### config.mk
export PLATFORM = ihp-sg13g2
export DESIGN_NAME = acc_load_unit_flat
export DESIGN_NICKNAME = d
export VERILOG_FILES = /design/src/rtl/acc_load_unit_if.sv /design/src/rtl/acc_load_unit.sv /design/src/flat_wrapper.sv
export SDC_FILE = /design/constraint.sdc
export NUM_CORES = 1
export LEC_CHECK = 0
export ABC_CLOCK_PERIOD_IN_PS = 940
export BUFFER_PORTS_ARGS = -buffer_cell sg13g2_buf_2
export CAP_MARGIN = 10
export CORE_MARGIN = 25
export CORE_UTILIZATION = 40
export DETAILED_ROUTE_END_ITERATION = 16
export PLACE_DENSITY = 0.73
export RECOVER_POWER = 25
export SETUP_SLACK_MARGIN = 0.05
export SKIP_LAST_GASP = 1
export SYNTH_ARGS = -nofsm -noshare
export SYNTH_HDL_FRONTEND = slang
export SYNTH_SLANG_ARGS = --single-unit
### constraint.sdc
create_clock -name clk -period 0.94 [get_ports clk]
set_clock_uncertainty 0.2 [all_clocks]
set_input_delay 0.188 -clock clk [delete_from_list [all_inputs] [get_ports clk]]
set_output_delay 0.188 -clock clk [all_outputs]
set_load 0.01 [all_outputs]
### src/rtl/acc_load_unit_if.sv
// Load-command, data-memory read and accumulator write signals of acc_load_unit.
// The master modport is the load unit itself; slave is the CPU/memory/accumulator side.
interface acc_load_unit_if #(
    parameter int DATA_W = 16,
    parameter int ADDR_W = 16
);
    logic              ld_start;
    logic [ADDR_W-1:0] ld_addr;
    logic              ld_busy;
    logic              ld_done;
    logic              ld_err;
    logic              mem_req;
    logic [ADDR_W-1:0] mem_addr;
    logic              mem_ready;
    logic [DATA_W-1:0] mem_rdata;
    logic              acc_enable;
    logic [DATA_W-1:0] acc_data;

    modport master (
        input  ld_start, ld_addr, mem_ready, mem_rdata,
        output ld_busy, ld_done, ld_err, mem_req, mem_addr, acc_enable, acc_data
    );

    modport slave (
        output ld_start, ld_addr, mem_ready, mem_rdata,
        input  ld_busy, ld_done, ld_err, mem_req, mem_addr, acc_enable, acc_data
    );
endinterface

### src/rtl/acc_load_unit.sv
// Memory-to-accumulator load sequencer: IDLE -> REQ (wait for mem_ready) -> WRITE.
// Optional REQ timeout with sticky ld_err is enabled by defining LOAD_TIMEOUT_EN.
module acc_load_unit #(
    parameter int DATA_W  = 16,
    parameter int ADDR_W  = 16,
    parameter int TIMEOUT = 255
) (
    input logic            clk,
    input logic            reset,
    acc_load_unit_if.master bus
);
    typedef enum logic [1:0] {
        IDLE  = 2'd0,
        REQ   = 2'd1,
        WRITE = 2'd2
    } state_t;

    state_t            r_state;
    logic              r_ld_busy;
    logic              r_ld_done;
    logic              r_mem_req;
    logic              r_acc_enable;
    logic [ADDR_W-1:0] r_mem_addr;
    logic [DATA_W-1:0] r_acc_data;

`ifdef LOAD_TIMEOUT_EN
    localparam int CNT_W = ($clog2(TIMEOUT + 1) > 8) ? $clog2(TIMEOUT + 1) : 8;
    logic [CNT_W-1:0] r_cnt;
    logic             r_ld_err;
`endif

    // NOTE: every output is a register updated with non-blocking assignments in this
    // one clocked block, so all outputs change together right after the edge.
    always_ff @(posedge clk or negedge reset) begin
        if (!reset) begin
            r_state      <= IDLE;
            r_ld_busy    <= 1'b0;
            r_ld_done    <= 1'b0;
            r_mem_req    <= 1'b0;
            r_acc_enable <= 1'b0;
            r_mem_addr   <= '0;
            r_acc_data   <= '0;
`ifdef LOAD_TIMEOUT_EN
            r_cnt        <= '0;
            r_ld_err     <= 1'b0;
`endif
        end else begin
            r_ld_done    <= 1'b0;
            r_acc_enable <= 1'b0;
            case (r_state)
                IDLE: begin
                    if (bus.ld_start) begin
                        r_mem_addr <= bus.ld_addr;
                        r_mem_req  <= 1'b1;
                        r_ld_busy  <= 1'b1;
                        r_state    <= REQ;
`ifdef LOAD_TIMEOUT_EN
                        r_cnt      <= '0;
                        r_ld_err   <= 1'b0;
`endif
                    end
                end
                REQ: begin
                    if (bus.mem_ready) begin
                        r_acc_data   <= bus.mem_rdata;
                        r_mem_req    <= 1'b0;
                        r_acc_enable <= 1'b1;
                        r_ld_done    <= 1'b1;
                        r_state      <= WRITE;
`ifdef LOAD_TIMEOUT_EN
                    // Abort on the cycle whose increment would bring the count to TIMEOUT.
                    end else if (r_cnt == CNT_W'(TIMEOUT - 1)) begin
                        r_mem_req <= 1'b0;
                        r_ld_busy <= 1'b0;
                        r_ld_err  <= 1'b1;
                        r_state   <= IDLE;
                    end else begin
                        r_cnt <= r_cnt + 1'b1;
`endif
                    end
                end
                WRITE: begin
                    r_ld_busy <= 1'b0;
                    r_state   <= IDLE;
                end
                default: begin
                    r_mem_req <= 1'b0;
                    r_ld_busy <= 1'b0;
                    r_state   <= IDLE;
                end
            endcase
        end
    end

    assign bus.ld_busy    = r_ld_busy;
    assign bus.ld_done    = r_ld_done;
    assign bus.mem_req    = r_mem_req;
    assign bus.mem_addr   = r_mem_addr;
    assign bus.acc_enable = r_acc_enable;
    assign bus.acc_data   = r_acc_data;
`ifdef LOAD_TIMEOUT_EN
    assign bus.ld_err     = r_ld_err;
`else
    assign bus.ld_err     = 1'b0;
`endif
endmodule

### src/flat_wrapper.sv
// flat-port wrapper written by rule: the top's interface ports become plain ports
module acc_load_unit_flat 
#(
    parameter int DATA_W  = 16,
    parameter int ADDR_W  = 16,
    parameter int TIMEOUT = 255
)
  (clk, reset, bus_ld_start, bus_ld_addr, bus_mem_ready, bus_mem_rdata, bus_ld_busy, bus_ld_done, bus_ld_err, bus_mem_req, bus_mem_addr, bus_acc_enable, bus_acc_data);
  acc_load_unit_if #(.DATA_W(DATA_W), .ADDR_W(ADDR_W)) bus_i ();
  input logic clk;
  input logic reset;
  input wire logic [$bits(bus_i.ld_start)-1:0] bus_ld_start;
  input wire logic [$bits(bus_i.ld_addr)-1:0] bus_ld_addr;
  input wire logic [$bits(bus_i.mem_ready)-1:0] bus_mem_ready;
  input wire logic [$bits(bus_i.mem_rdata)-1:0] bus_mem_rdata;
  output wire logic [$bits(bus_i.ld_busy)-1:0] bus_ld_busy;
  output wire logic [$bits(bus_i.ld_done)-1:0] bus_ld_done;
  output wire logic [$bits(bus_i.ld_err)-1:0] bus_ld_err;
  output wire logic [$bits(bus_i.mem_req)-1:0] bus_mem_req;
  output wire logic [$bits(bus_i.mem_addr)-1:0] bus_mem_addr;
  output wire logic [$bits(bus_i.acc_enable)-1:0] bus_acc_enable;
  output wire logic [$bits(bus_i.acc_data)-1:0] bus_acc_data;
  assign bus_i.ld_start = bus_ld_start;
  assign bus_i.ld_addr = bus_ld_addr;
  assign bus_i.mem_ready = bus_mem_ready;
  assign bus_i.mem_rdata = bus_mem_rdata;
  assign bus_ld_busy = bus_i.ld_busy;
  assign bus_ld_done = bus_i.ld_done;
  assign bus_ld_err = bus_i.ld_err;
  assign bus_mem_req = bus_i.mem_req;
  assign bus_mem_addr = bus_i.mem_addr;
  assign bus_acc_enable = bus_i.acc_enable;
  assign bus_acc_data = bus_i.acc_data;
  acc_load_unit #(.DATA_W(DATA_W), .ADDR_W(ADDR_W), .TIMEOUT(TIMEOUT)) u_core (.clk(clk), .reset(reset), .bus(bus_i));
endmodule
=== Yosys cells after proc, flatten, opt, wreduce, memory -nomap -nowiden ===
Index checks and enable logic that the tools add are counted.

* Reduce and logical (&&, ||, !) cells: 6
* Bitwise gates (word level): 2
* Equal/unequal tests: 4
* Muxes and demuxes: 9

{| class="wikitable"
|+ Operators with widths
! cell !! number
|-
| $reduce_and 2->1 || 4
|-
| $mux 1 || 4
|-
| $mux 2 || 2
|-
| $ne 2x2->1 const B || 2
|-
| $pmux 2 s2 || 1
|-
| $pmux 1 s3 || 1
|-
| $reduce_and 3->1 || 1
|-
| $eq 2x1->1 const B || 1
|-
| $eq 2x2->1 const B || 1
|-
| $logic_not 2->1 || 1
|-
| $not 1->1 || 2
|-
| $pmux 1 s2 || 1
|}

* Register bits after elaboration: 37
* Output and inout bits: 37
* Word-level logic and storage cells: 27

=== Longest topological paths before layout ===
Gate-level depths: netlist (run 1).

* Depth in word-level cells: 3
* Depth in mapped cells: 5
* Gate-level depth less buffers: 3

=== Worst setup path before layout (run 1) ===
No wires, ideal clock.

* Path kind: register -> register
* Start: reg u_core.r_state[0]
* End: reg u_core.r_acc_data[0] (netlist: u_core.bus.acc_data[0])
* Buffers on the path: 1
* Period minus slack after synthesis: 1041 ps
* Setup slack: -101 ps
* Stages on the path, launching flop included: 5
* Data required time: 618 ps
* Arrival: 719 ps
* Path through: dfrbpq_1 nand2_2 nor2_2 buf_8 mux2_1

* Word-level cells in the longest chain between the ends: 2

{| class="wikitable"
|+ Ends and longest elaborated chain
! item !! line !! RTL
|-
| start: declaration || acc_load_unit.sv:18 || <nowiki>state_t r_state;</nowiki>
|-
| start signal: assignment || acc_load_unit.sv:36 || <nowiki>r_state <= IDLE;</nowiki>
|-
| start signal: assignment || acc_load_unit.sv:56 || <nowiki>r_state <= REQ;</nowiki>
|-
| start signal: assignment || acc_load_unit.sv:69 || <nowiki>r_state <= WRITE;</nowiki>
|-
| $eq 2x1->1 || acc_load_unit.sv:50 || <nowiki>case (r_state)</nowiki>
|-
| $reduce_and 2->1 (no line) || - ||
|-
| end signal: assignment || acc_load_unit.sv:65 || <nowiki>r_acc_data <= bus.mem_rdata;</nowiki>
|-
| end: declaration || acc_load_unit.sv:24 || <nowiki>logic [DATA_W-1:0] r_acc_data;</nowiki>
|}

Every way passes these cells.
A chain may end at the register's enable or synchronous reset.

=== Worst setup path in the final report (run 1) ===
* Start: reg u_core.r_state[1]
* End: reg u_core.r_acc_data[4] (netlist: u_core.bus.acc_data[4])

Same word-level chain as after synthesis.

==> results.md, run 1 <==
* Final ANT Viol Nets at 0
* Commonest cells post-synth: dfrbpq_1 (37), mux2_1 (25), mux2_2 (7)
* Skew-Pair Late Insertion Delay at 0.22 ns
* CTS buffer count at 9
* Number of global-route vias before repair at 1,331
* Setup CP Type: flop to flop
* Rows at 21
* ANT cells at 0
* Simple-gate portion of the synthesized area at 2.688%
* CTS tree: done
* Worst setup path endpoint: u_core.bus.acc_data[4]
* Top routing layer in use: Metal4
* # port buffers at 71
* Setup WS post-layout at -0.07883 ns
* CP endpoint kind: flop
* Max_slew headroom at 90.40%
* Post-synth top area share at 68.85%
* PD cells at 1473 mW/mm^2
* Post-synthesis sequential area ratio at 68.85%
* Crit path from: u_core.r_state[1]
* Cell Area, Synth at 0.002633 sq mm
* Placed Cells at 176
* Unrepaired setup endpoints after global routing: true
* Min Hold Slack at 0.03441 ns
* Placed inst area at 0.003435 sq mm
* Worst reg2reg path endpoint: u_core.bus.acc_data[4]
* Final Power at 6.853 mW
* CTS Buffer Depth at 2
* Die Wd at 131.1 um
* Post-Syn Nets at 124
* Clk slew on worst S/H paths at 0.04 ns
* Most common cell on crit path: buf_2
* Largest family of logic cells by synthesized area: multiplexers
* Worst Tran Pin Value at 0.2407 ns
* Via Count at 1,302
* Share of synthesized area spent on multiplexers at 22.54%
* Clock Sinks at 37
* Drt total wl at 7652 um
* Gp weighted congestion at 0.5552
* Reg2Reg Depth at 4
* Area of the multi-input gates at 705.8 sq um
* Seq. cell area at 0.001840 sq mm
* Die height at 131.1 um
* First-pass GRT wire length at 10,090 um
* Most numerous cell in the Yosys netlist: dfrbpq_1
* Tcrit/Tclk final at 108.4%
* Maximum VDD drop at 13,330 uV
* Mapped Cells at 88
* Area growth, synth to finish at 76.71%
* Max-fanout violation count at 0
* Distinct cells, synth at 16
* Initial antenna violation count at 0
* Design area at 0.004652 sq mm
* Crit Path Max Fanout at 5
* DR iter-0 viols at 60
* FF+latch count, synth at 37
* Floorplan Core Area at 0.006401 sq mm
* DR vias/cell at 4.876
* Crit path largest cell delay at 0.20 ns
* Synth warnings at 1
* Drt drc at 0
* Die area at 0.01719 sq mm
* Fill count at 251
* Dominant cell type by area after synthesis: dfrbpq_1
* Compound-Gate Fraction of Synth Area at 1.378%
* Synth area leaders: dfrbpq_1 (69%), mux2_1 (17%), mux2_2 (5.3%)
* Arrival @ worst endpoint at 0.93 ns
* Required @ worst endpoint at 0.85 ns
* Predominant post-synthesis flop cell: dfrbpq_1
* Average size of a mapped cell at 29.92 sq um
* Util after Layout at 72.68%
* Tap Cells at 0
* Initial DRT Pass Iterations at 4
* HP Class: primary input to flop
* Final hold vios at 0
* Fin crit period at 1.019 ns
* Max Fclk at 981.5 MHz
* Worst r2r src: u_core.r_state[1]
* GRT Total Usage at 5.487%
* Global route overflow at 0
* CTS root buffer: buf_4
* CP startpoint kind: flop
* Reg2reg setup slack at -0.08 ns
* Wire length on Metal2 at 4828 um
* Final Net Count at 298
* Max_cap viols at 0
* Share of layout cells above drive strength 1 at 42.70%
* Final Max Slew Viols at 0
* Run status: complete, but fails checks
* LEAKAGE at 162.9 nW
* Metal4 WL at 143 um
* Critical-path top delay cell: dfrbpq_2
* Final setup vio count at 32
* H-tree levels at 3
* Post-DR wirelength/cell at 28.66 um
* Post-synthesis xor/xnor area fraction at 0%
* Final HPWL DP at 4818 um
* Layout Cells excl Fill at 267
* Initial Util at 41.13%
* Pin count of the biggest net entering global routing at 9
* I/O Pins at 73
* Hold depth at 4
* Metal3 WL at 2680 um
* Violated checks: negative setup slack
* Crit path cell chain: buf_2, nor2_2, buf_2, mux2_2
[routing by layer]
| layer | vias to the layer above | global-route usage, % |
|---|---|---|
| Metal4 | 0 | 0.1858 |
| Metal2 | 600 | 15.68 |
| Metal3 | 16 | 7.141 |
| Metal5 | - | 0 |
| Metal1 | 686 | - |
[worst min path at each step]
stage	from	endpoint	slack (ns)
global placement	u_core.bus.ld_busy	u_core.bus.ld_busy	0.08
detailed placement	u_core.bus.ld_busy	u_core.bus.ld_busy	0.09
finish	bus_ld_start	u_core.bus.ld_busy	0.03
CTS	bus_ld_addr[12]	u_core.bus.mem_addr[12]	-0.04
global route	bus_ld_start	u_core.bus.ld_busy	0.04
floorplan	bus_mem_ready	u_core.bus.mem_req	0.07
[area by class of cell]
cell class              count  share of cell area (%)
inverters                   1                  0.1170
multi-input cells          44                   15.17
clock buffers              13                   3.432
tie cells                   1                  0.1560
flip-flops and latches     37                   39.55
clock inverters             3                  0.3510
repair buffers            168                   41.22
[metrics by stage]
stage | setup slack (ns) | TNS, ns
3_3_place_gp | -0.1799 | -4.456
6_report | -0.07883 | -1.730
5_1_grt | -0.1187 | -2.993
3_5_place_dp | -0.2135 | -4.890
2_1_floorplan | -0.09430 | -1.958
4_1_cts | -0.09977 | -2.022
[power by group]
group	internal (mW)	switching (mW)
combinational	1.65	0.878
clock	0.408	0.383
sequential	3.22	0.314
total	5.28	1.57
[cells by family (layout without fill, tap and decap cells)]
logic type | after synthesis | count (layout)
flops | 37 | 37
mux | 32 | 32
simple gates | 8 | 8
buf+inv | 6 | 185
compound gates | 4 | 4
other cells | 1 | 1
[flip-flops by register name, summed over array words and instances, names as in the netlist]
| register | cells |
|---|---|
| u_core.bus.acc_data | 16 |
| u_core.bus.acc_enable | 1 |
| u_core.bus.ld_busy | 1 |
| u_core.bus.mem_addr | 16 |
| u_core.bus.mem_req | 1 |
| u_core.r_state | 2 |
[cells in the final DEF (no fill, tap or decap), drive strengths merged]
| master | synthesis | final |
|---|---|---|
| mux2 | 32 | 32 |
| tielo | 1 | 1 |
| dfrbpq | 37 | 37 |
| a21oi | 1 | 1 |
| nor2 | 4 | 4 |
| dlygate4sd3 | 0 | 34 |
| o21ai | 3 | 3 |
| and2 | 1 | 1 |
| nand2 | 1 | 1 |
| nand2b | 1 | 1 |
| buf | 5 | 147 |
| nor2b | 1 | 1 |
| inv | 1 | 4 |
[worst max-delay path, delay by kind of cell, from the launching register on]
| family | cells | cell delay, ns |
|---|---|---|
| buffers and inverters | 2 | 0.21 |
| multiplexers | 1 | 0.18 |
| flip-flops | 1 | 0.20 |
| AND/OR/NAND/NOR | 1 | 0.11 |
[timing repair]
action	4_1_cts	5_1_grt
setup buffers	27	15
endpoints found under the hold margin	36	1
hold buffers	33	1
endpoints found under the setup margin	68	69
gates resized for setup	9	25
pin swaps	1	2
(Power assumes the default switching activity.)
==> run 2, diff against run 1 <==
--- a/config.mk
+++ b/config.mk
@@ -13,6 +13,7 @@
 export DETAILED_ROUTE_END_ITERATION = 16
 export PLACE_DENSITY = 0.73
 export RECOVER_POWER = 25
+export REMOVE_ABC_BUFFERS = 1
 export SETUP_SLACK_MARGIN = 0.05
 export SKIP_LAST_GASP = 1
 export SYNTH_ARGS = -nofsm -noshare
==> run 2 against run 1 <==
Compared with the run above: the run ends with negative hold slack, negative setup slack unresolved; die area unchanged; hold slack worse by 0.060 ns; largest power group unchanged; sequential power about the same; first-iteration DRC count down 30%; largest cell class unchanged; global-route usage down 0.064 points; cell area down 2.3%; combinational power down 3%; fmax down 2.5%; power down 2.9%; sequential share of layout area up 0.85 points.
==> results.md, run 2 (same netlist as run 1, synthesis figures left out) <==
* Max Fclk at 957.4 MHz
* Number of global-route vias before repair at 1,371
* Reg2reg setup slack at -0.10 ns
* Most frequent cells in the layout: buf_2 (64), buf_1 (49), dlygate4sd3_1 (31)
* Pin count of the biggest net entering global routing at 9
* Clock power frac at 10.7%
* CTS tree: done
* H-tree levels at 3
* Min Hold Slack at -0.02564 ns
* CTS root buffer: buf_4
* Final ANT Viol Nets at 0
* Util after Layout at 71.00%
* Tap Cells at 0
* Clock Sinks at 37
* Max_slew headroom at 90.73%
* CTS Buffer Depth at 2
* ANT cells at 0
* Gp weighted congestion at 0.5675
* LEAKAGE at 168.2 nW
* Max_cap viols at 0
* Most common cell after layout, fill and taps aside: buf_2
* DR iter-0 viols at 42
* Switching Share at 22.38%
* Violated checks: negative hold slack, negative setup slack
* Design area at 0.004545 sq mm
* Die height at 131.1 um
* Drt total wl at 7182 um
* Maximum VDD drop at 14,490 uV
* First-pass GRT wire length at 9979 um
* Sw power at 1.489 mW
* Arrival @ worst endpoint at 0.95 ns
* Drt drc at 0
* DR vias/cell at 4.859
* # port buffers at 71
* Area growth, synth to finish at 72.64%
* CP startpoint kind: flop
* Tcrit/Tclk final at 111.1%
* PD cells at 1464 mW/mm^2
* Initial antenna violation count at 0
* CTS buffer count at 9
* Via Count at 1,244
* Fill count at 258
* Final Max Slew Viols at 0
* I/O Pins at 73
* Cell-internal power at 5.163 mW
* Die area at 0.01719 sq mm
* Unrepaired setup endpoints after global routing: true
* Run status: complete, but fails checks
* HP Class: primary input to flop
* Required @ worst endpoint at 0.84 ns
* Final hold vios at 1
* Die Wd at 131.1 um
* Crit Path Max Fanout at 8
* Post-DR wirelength/cell at 28.05 um
* Placed inst area at 0.003380 sq mm
* Floorplan Core Area at 0.006401 sq mm
* Register share of total power at 52.6%
* Final Net Count at 291
* Initial Util at 41.13%
* Setup WS post-layout at -0.1045 ns
* Global route overflow at 0
* Skew-Pair Late Insertion Delay at 0.22 ns
* Final HPWL DP at 4779 um
* # hold bufs at CTS at 31
* Worst Tran Pin Value at 0.2324 ns
* Comb power frac at 36.8%
* Final setup vio count at 32
* Rows at 21
* Initial DRT Pass Iterations at 4
* CP endpoint kind: flop
* Clk slew on worst S/H paths at 0.04 ns
* Setup CP Type: flop to flop
* Max-fanout violation count at 0
* Share of layout cells above drive strength 1 at 44.53%
* GRT Total Usage at 5.423%
* Fin crit period at 1.045 ns
## run 2: changes by cell type in the layout (fill, tap and decap cells not counted), sizes merged
cell,before,now
dlygate4sd3,34,31
buf,147,139
## run 2: per-stage QoR
| stage | worst slack, ns | total power [mW] | cells | TNS, ns | hold WS (ns) |
|---|---|---|---|---|---|
| 2_1_floorplan | -0.2153 | 4.149 | 83 | -5.989 | 0.06906 |
| 3_3_place_gp | -0.2379 | 5.036 | 174 | -5.606 | 0.07418 |
| 3_5_place_dp | -0.2597 | 5.091 | 174 | -6.008 | 0.08962 |
| 4_1_cts | -0.08079 | 6.184 | 244 | -1.856 | -0.03526 |
| 5_1_grt | -0.1370 | 6.989 | 256 | -3.539 | -0.04198 |
| 6_report | -0.1045 | 6.652 | 256 | -2.217 | -0.02564 |
## run 2: metal layers
metal / wire, um / track usage [%] / vias up
Metal5: 0 / 0 / -
Metal4: 10 / 0 / 0
Metal3: 3379 / 9.034 / 6
Metal2: 3791 / 13.11 / 572
Metal1: - / - / 666
## run 2: critical path, cell delays in order, from the launching register on
cell and delay, ns:
dfrbpq_2 0.20, nor2b_2 0.06, and2_2 0.18, buf_8 0.12, mux2_1 0.17
## run 2: path summary, 6_finish.rpt
kind | start | end | cells after the start
max | u_core.r_state[1] | u_core.bus.mem_addr[13] | 4
min | bus_mem_rdata[5] | u_core.bus.acc_data[5] | 2
max reg2reg | u_core.r_state[1] | u_core.bus.mem_addr[13] | 4
min reg2reg | u_core.bus.acc_data[8] | u_core.bus.acc_data[8] | 1
max in group asynchronous | reset | u_core.bus.mem_addr[4] | 2
min in group asynchronous | reset | u_core.bus.mem_addr[9] | 1
## run 2: area by class of cell
cell class                 instances  area, sq um  share of cell area, %
timing repair buffer             161         1843                  40.56
sequential                        37         1836                  40.40
multi-input combinational         44        705.8                  15.53
clock buffer                       9        130.6                  2.874
clock inverter                     3        16.33                 0.3593
tie                                1        7.258                 0.1597
inverter                           1        5.443                 0.1198
## run 2: power by group through the flow
stage	registers (mW)	clock network [mW]	logic, mW
floorplan	3.55	0	0.602
global placement	3.42	0	1.62
detailed placement	3.43	0	1.66
CTS	3.41	0.714	2.06
global route	3.56	0.797	2.64
finish	3.50	0.710	2.45
## run 2: timing repair
item,in CTS,in global routing
setup buffers,27,15
setup endpoints to repair,66,70
endpoints found under the hold margin,33,2
pin swaps,3,2
gates resized for setup,12,21
==> run 3, diff against run 2 <==
--- a/config.mk
+++ b/config.mk
@@ -5,13 +5,14 @@
 export SDC_FILE = /design/constraint.sdc
 export NUM_CORES = 1
 export LEC_CHECK = 0
+export ABC_AREA = 1
 export ABC_CLOCK_PERIOD_IN_PS = 940
 export BUFFER_PORTS_ARGS = -buffer_cell sg13g2_buf_2
 export CAP_MARGIN = 10
 export CORE_MARGIN = 25
 export CORE_UTILIZATION = 40
 export DETAILED_ROUTE_END_ITERATION = 16
-export PLACE_DENSITY = 0.73
+export PLACE_DENSITY = 0.72
 export RECOVER_POWER = 25
 export REMOVE_ABC_BUFFERS = 1
 export SETUP_SLACK_MARGIN = 0.05
==> run 3 against run 2 <==
Compared with the run above: the flow finishes with violations (negative setup slack); area after synthesis up 4.1%; power is 3.3% higher; sequential share of layout area fell by 4.6 points; global-route usage is 1.5 points higher; critical path depth grew 2; register-to-register slack better by 0.04 ns; first-iteration DRC count is 79% higher; clock power is essentially flat; critical endpoint is now u_core.bus.mem_addr[0]; die area grew 2.6%.
==> results.md, run 3 <==
* Rows at 21
* CTS Buffer Depth at 2
* Distinct cells, synth at 13
* Most common cell on crit path: nand2_1
* Layout Cells excl Fill at 338
* Die area at 0.01763 sq mm
* Pin count of the biggest net entering global routing at 9
* Run status: complete, but fails checks
* Final Power at 6.873 mW
* Fin crit period at 1.004 ns
* DR iter-0 viols at 75
* Worst Tran Pin Value at 0.2456 ns
* Arrival @ worst endpoint at 0.91 ns
* First-pass GRT wire length at 12,950 um
* Max-fanout violation count at 0
* Max_cap viols at 0
* FF+latch count, synth at 37
* Area of the multi-input gates at 950.7 sq um
* Final setup vio count at 23
* Final ANT Viol Nets at 0
* Final HPWL DP at 5169 um
* Die Wd at 132.8 um
* Clk slew on worst S/H paths at 0.04 ns
* Floorplan Core Area at 0.006516 sq mm
* Placed Cells at 245
* Violated checks: negative setup slack
* Post-DR wirelength/cell at 26.73 um
* LEAKAGE at 147.1 nW
* Place WS at -0.03080 ns
* # port buffers at 71
* Max Fclk at 996.4 MHz
* HP Class: primary input to flop
* Min-delay src: bus_mem_ready
* Crit path from: u_core.r_state[1]
* Required @ worst endpoint at 0.85 ns
* DR vias/cell at 5.101
* Drt total wl at 9035 um
* Crit Path Max Fanout at 4
* CTS root buffer: buf_4
* Global route overflow at 0
* Initial DRT Pass Iterations at 4
* Post-synth top area share at 66.12%
* Synth area leaders: dfrbpq_1 (66%), nand2_1 (22%), nand3_1 (6.0%)
* Fill count at 236
* Share of layout cells above drive strength 1 at 44.67%
* CTS tree: done
* Via Count at 1,724
* ANT cells at 0
* Util after Layout at 79.37%
* Average size of a mapped cell at 17.46 sq um
* Die height at 132.8 um
* Worst r2r src: u_core.r_state[1]
* Skew-Pair Late Insertion Delay at 0.22 ns
* Dominant cell type by area after synthesis: dfrbpq_1
* GRT Total Usage at 6.894%
* Gp weighted congestion at 0.5626
* CP delay by family, top: simple AND/OR/NAND/NOR gates
* Final Max Slew Viols at 0
* Crit path largest cell delay at 0.20 ns
* Maximum VDD drop at 27,950 uV
* CP startpoint kind: flop
* Drt drc at 0
* PD cells at 1329 mW/mm^2
* Max_slew headroom at 90.21%
* Most frequent cells in the layout: buf_1 (59), buf_2 (54), nand2_1 (53)
* Final Net Count at 373
* Predominant post-synthesis flop cell: dfrbpq_1
* Post-synthesis sequential area ratio at 66.12%
* Mapped Cells at 157
* Setup WS post-layout at -0.06358 ns
* Most common cell after layout, fill and taps aside: buf_1
* I/O Pins at 73
* Initial antenna violation count at 0
* Tap Cells at 0
* Commonest cells post-synth: nand2_1 (84), dfrbpq_1 (37), nand3_1 (18)
* Number of global-route vias before repair at 1,742
* CTS buffer count at 9
* Final hold vios at 0
* Initial Util at 42.08%
* Cell Area, Synth at 0.002742 sq mm
* H-tree levels at 3
* Seq. cell area at 0.001853 sq mm
* Clock Sinks at 37
* Crit path cell chain: nor2_2, nand2_2, buf_1, buf_8, nand2_1, nand2_1
* CP endpoint kind: flop
* Setup CP Type: flop to flop
* Worst Path Buf+Inv at 2
* Unrepaired setup endpoints after global routing: true
* Critical-path top delay cell: dfrbpq_2
* Most numerous cell in the Yosys netlist: nand2_1
* Synth warnings at 1
* Tcrit/Tclk final at 106.8%
* Area growth, synth to finish at 88.62%
==> run 3: changes by cell type in the layout (fill, tap and decap cells not counted), moves of 10 or more <==
cell | previous run | this run
nand3_1 | 0 | 18
buf_8 | 17 | 27
nand2_1 | 0 | 53
nand2_2 | 1 | 32
buf_2 | 64 | 54
mux2_1 | 25 | 0
buf_1 | 49 | 59
==> run 3: metal layers <==
metal   vias to the layer above  routed length (um)  track usage, %
Metal5                        -                   0               0
Metal4                        0                 415          0.1828
Metal3                       60                3903           10.43
Metal2                      780                4716           17.83
Metal1                      884                   -               -
==> run 3: through the flow <==
step	hold WS (ns)	TNS, ns	instance area (sq um)
2_1_floorplan	0.06909	-3.716	2665
3_3_place_gp	0.07566	-0.1749	3582
3_5_place_dp	0.07696	-0.5415	3582
4_1_cts	0.02145	-0.1791	4922
5_1_grt	0.05786	-2.103	5171
6_report	0.04718	-0.5002	5171
==> run 3: logic make-up after synthesis <==
logic type / after synthesis / share of synthesized area [%]
AND/OR/NAND/NOR: 106 / 29.78
other: 1 / 0.2647
flip-flops: 37 / 66.12
AO/OA/AOI/OAI: 2 / 0.6618
buffers and inverters: 11 / 3.177
==> run 3: tightest hold or removal path, cell delays in order <==
cell	delay, ns
buf_2	0.06
nand2_1	0.06
buf_1	0.09
nor2b_2	0.03
==> run 3: power breakdown <==
part / internal [mW] / switching, mW
clock network: 0.360 / 0.352
logic: 1.66 / 1.05
registers: 3.14 / 0.308
total: 5.16 / 1.71
==> run 3: layout make-up <==
| cell class | instances | share of cell area [%] |
|---|---|---|
| timing repair buffer | 178 | 42.56 |
| clock buffer | 9 | 2.526 |
| sequential | 37 | 35.82 |
| tie | 1 | 0.1404 |
| inverter | 2 | 0.2456 |
| clock inverter | 3 | 0.3158 |
| multi-input combinational | 108 | 18.39 |
==> run 3: final timing paths <==
kind | end | slack (ns) | cells after the start
max in group asynchronous | u_core.bus.mem_addr[14] | 0.07 | 3
min in group asynchronous | u_core.bus.mem_addr[1] | 0.17 | 2
worst min-delay path | u_core.r_state[1] | 0.05 | 4
worst max-delay path | u_core.bus.mem_addr[0] | -0.06 | 6
worst min register to register | u_core.bus.mem_addr[0] | 0.10 | 2
worst max register to register | u_core.bus.mem_addr[0] | -0.06 | 6
==> run 3: timing repair <==
action,4_1_cts,5_1_grt
endpoints found under the setup margin,69,72
gates resized for setup,65,23
pin swaps,4,5
hold endpoints to repair,34,0
gates cloned,0,0
setup buffers,31,16
hold buffers,35,0
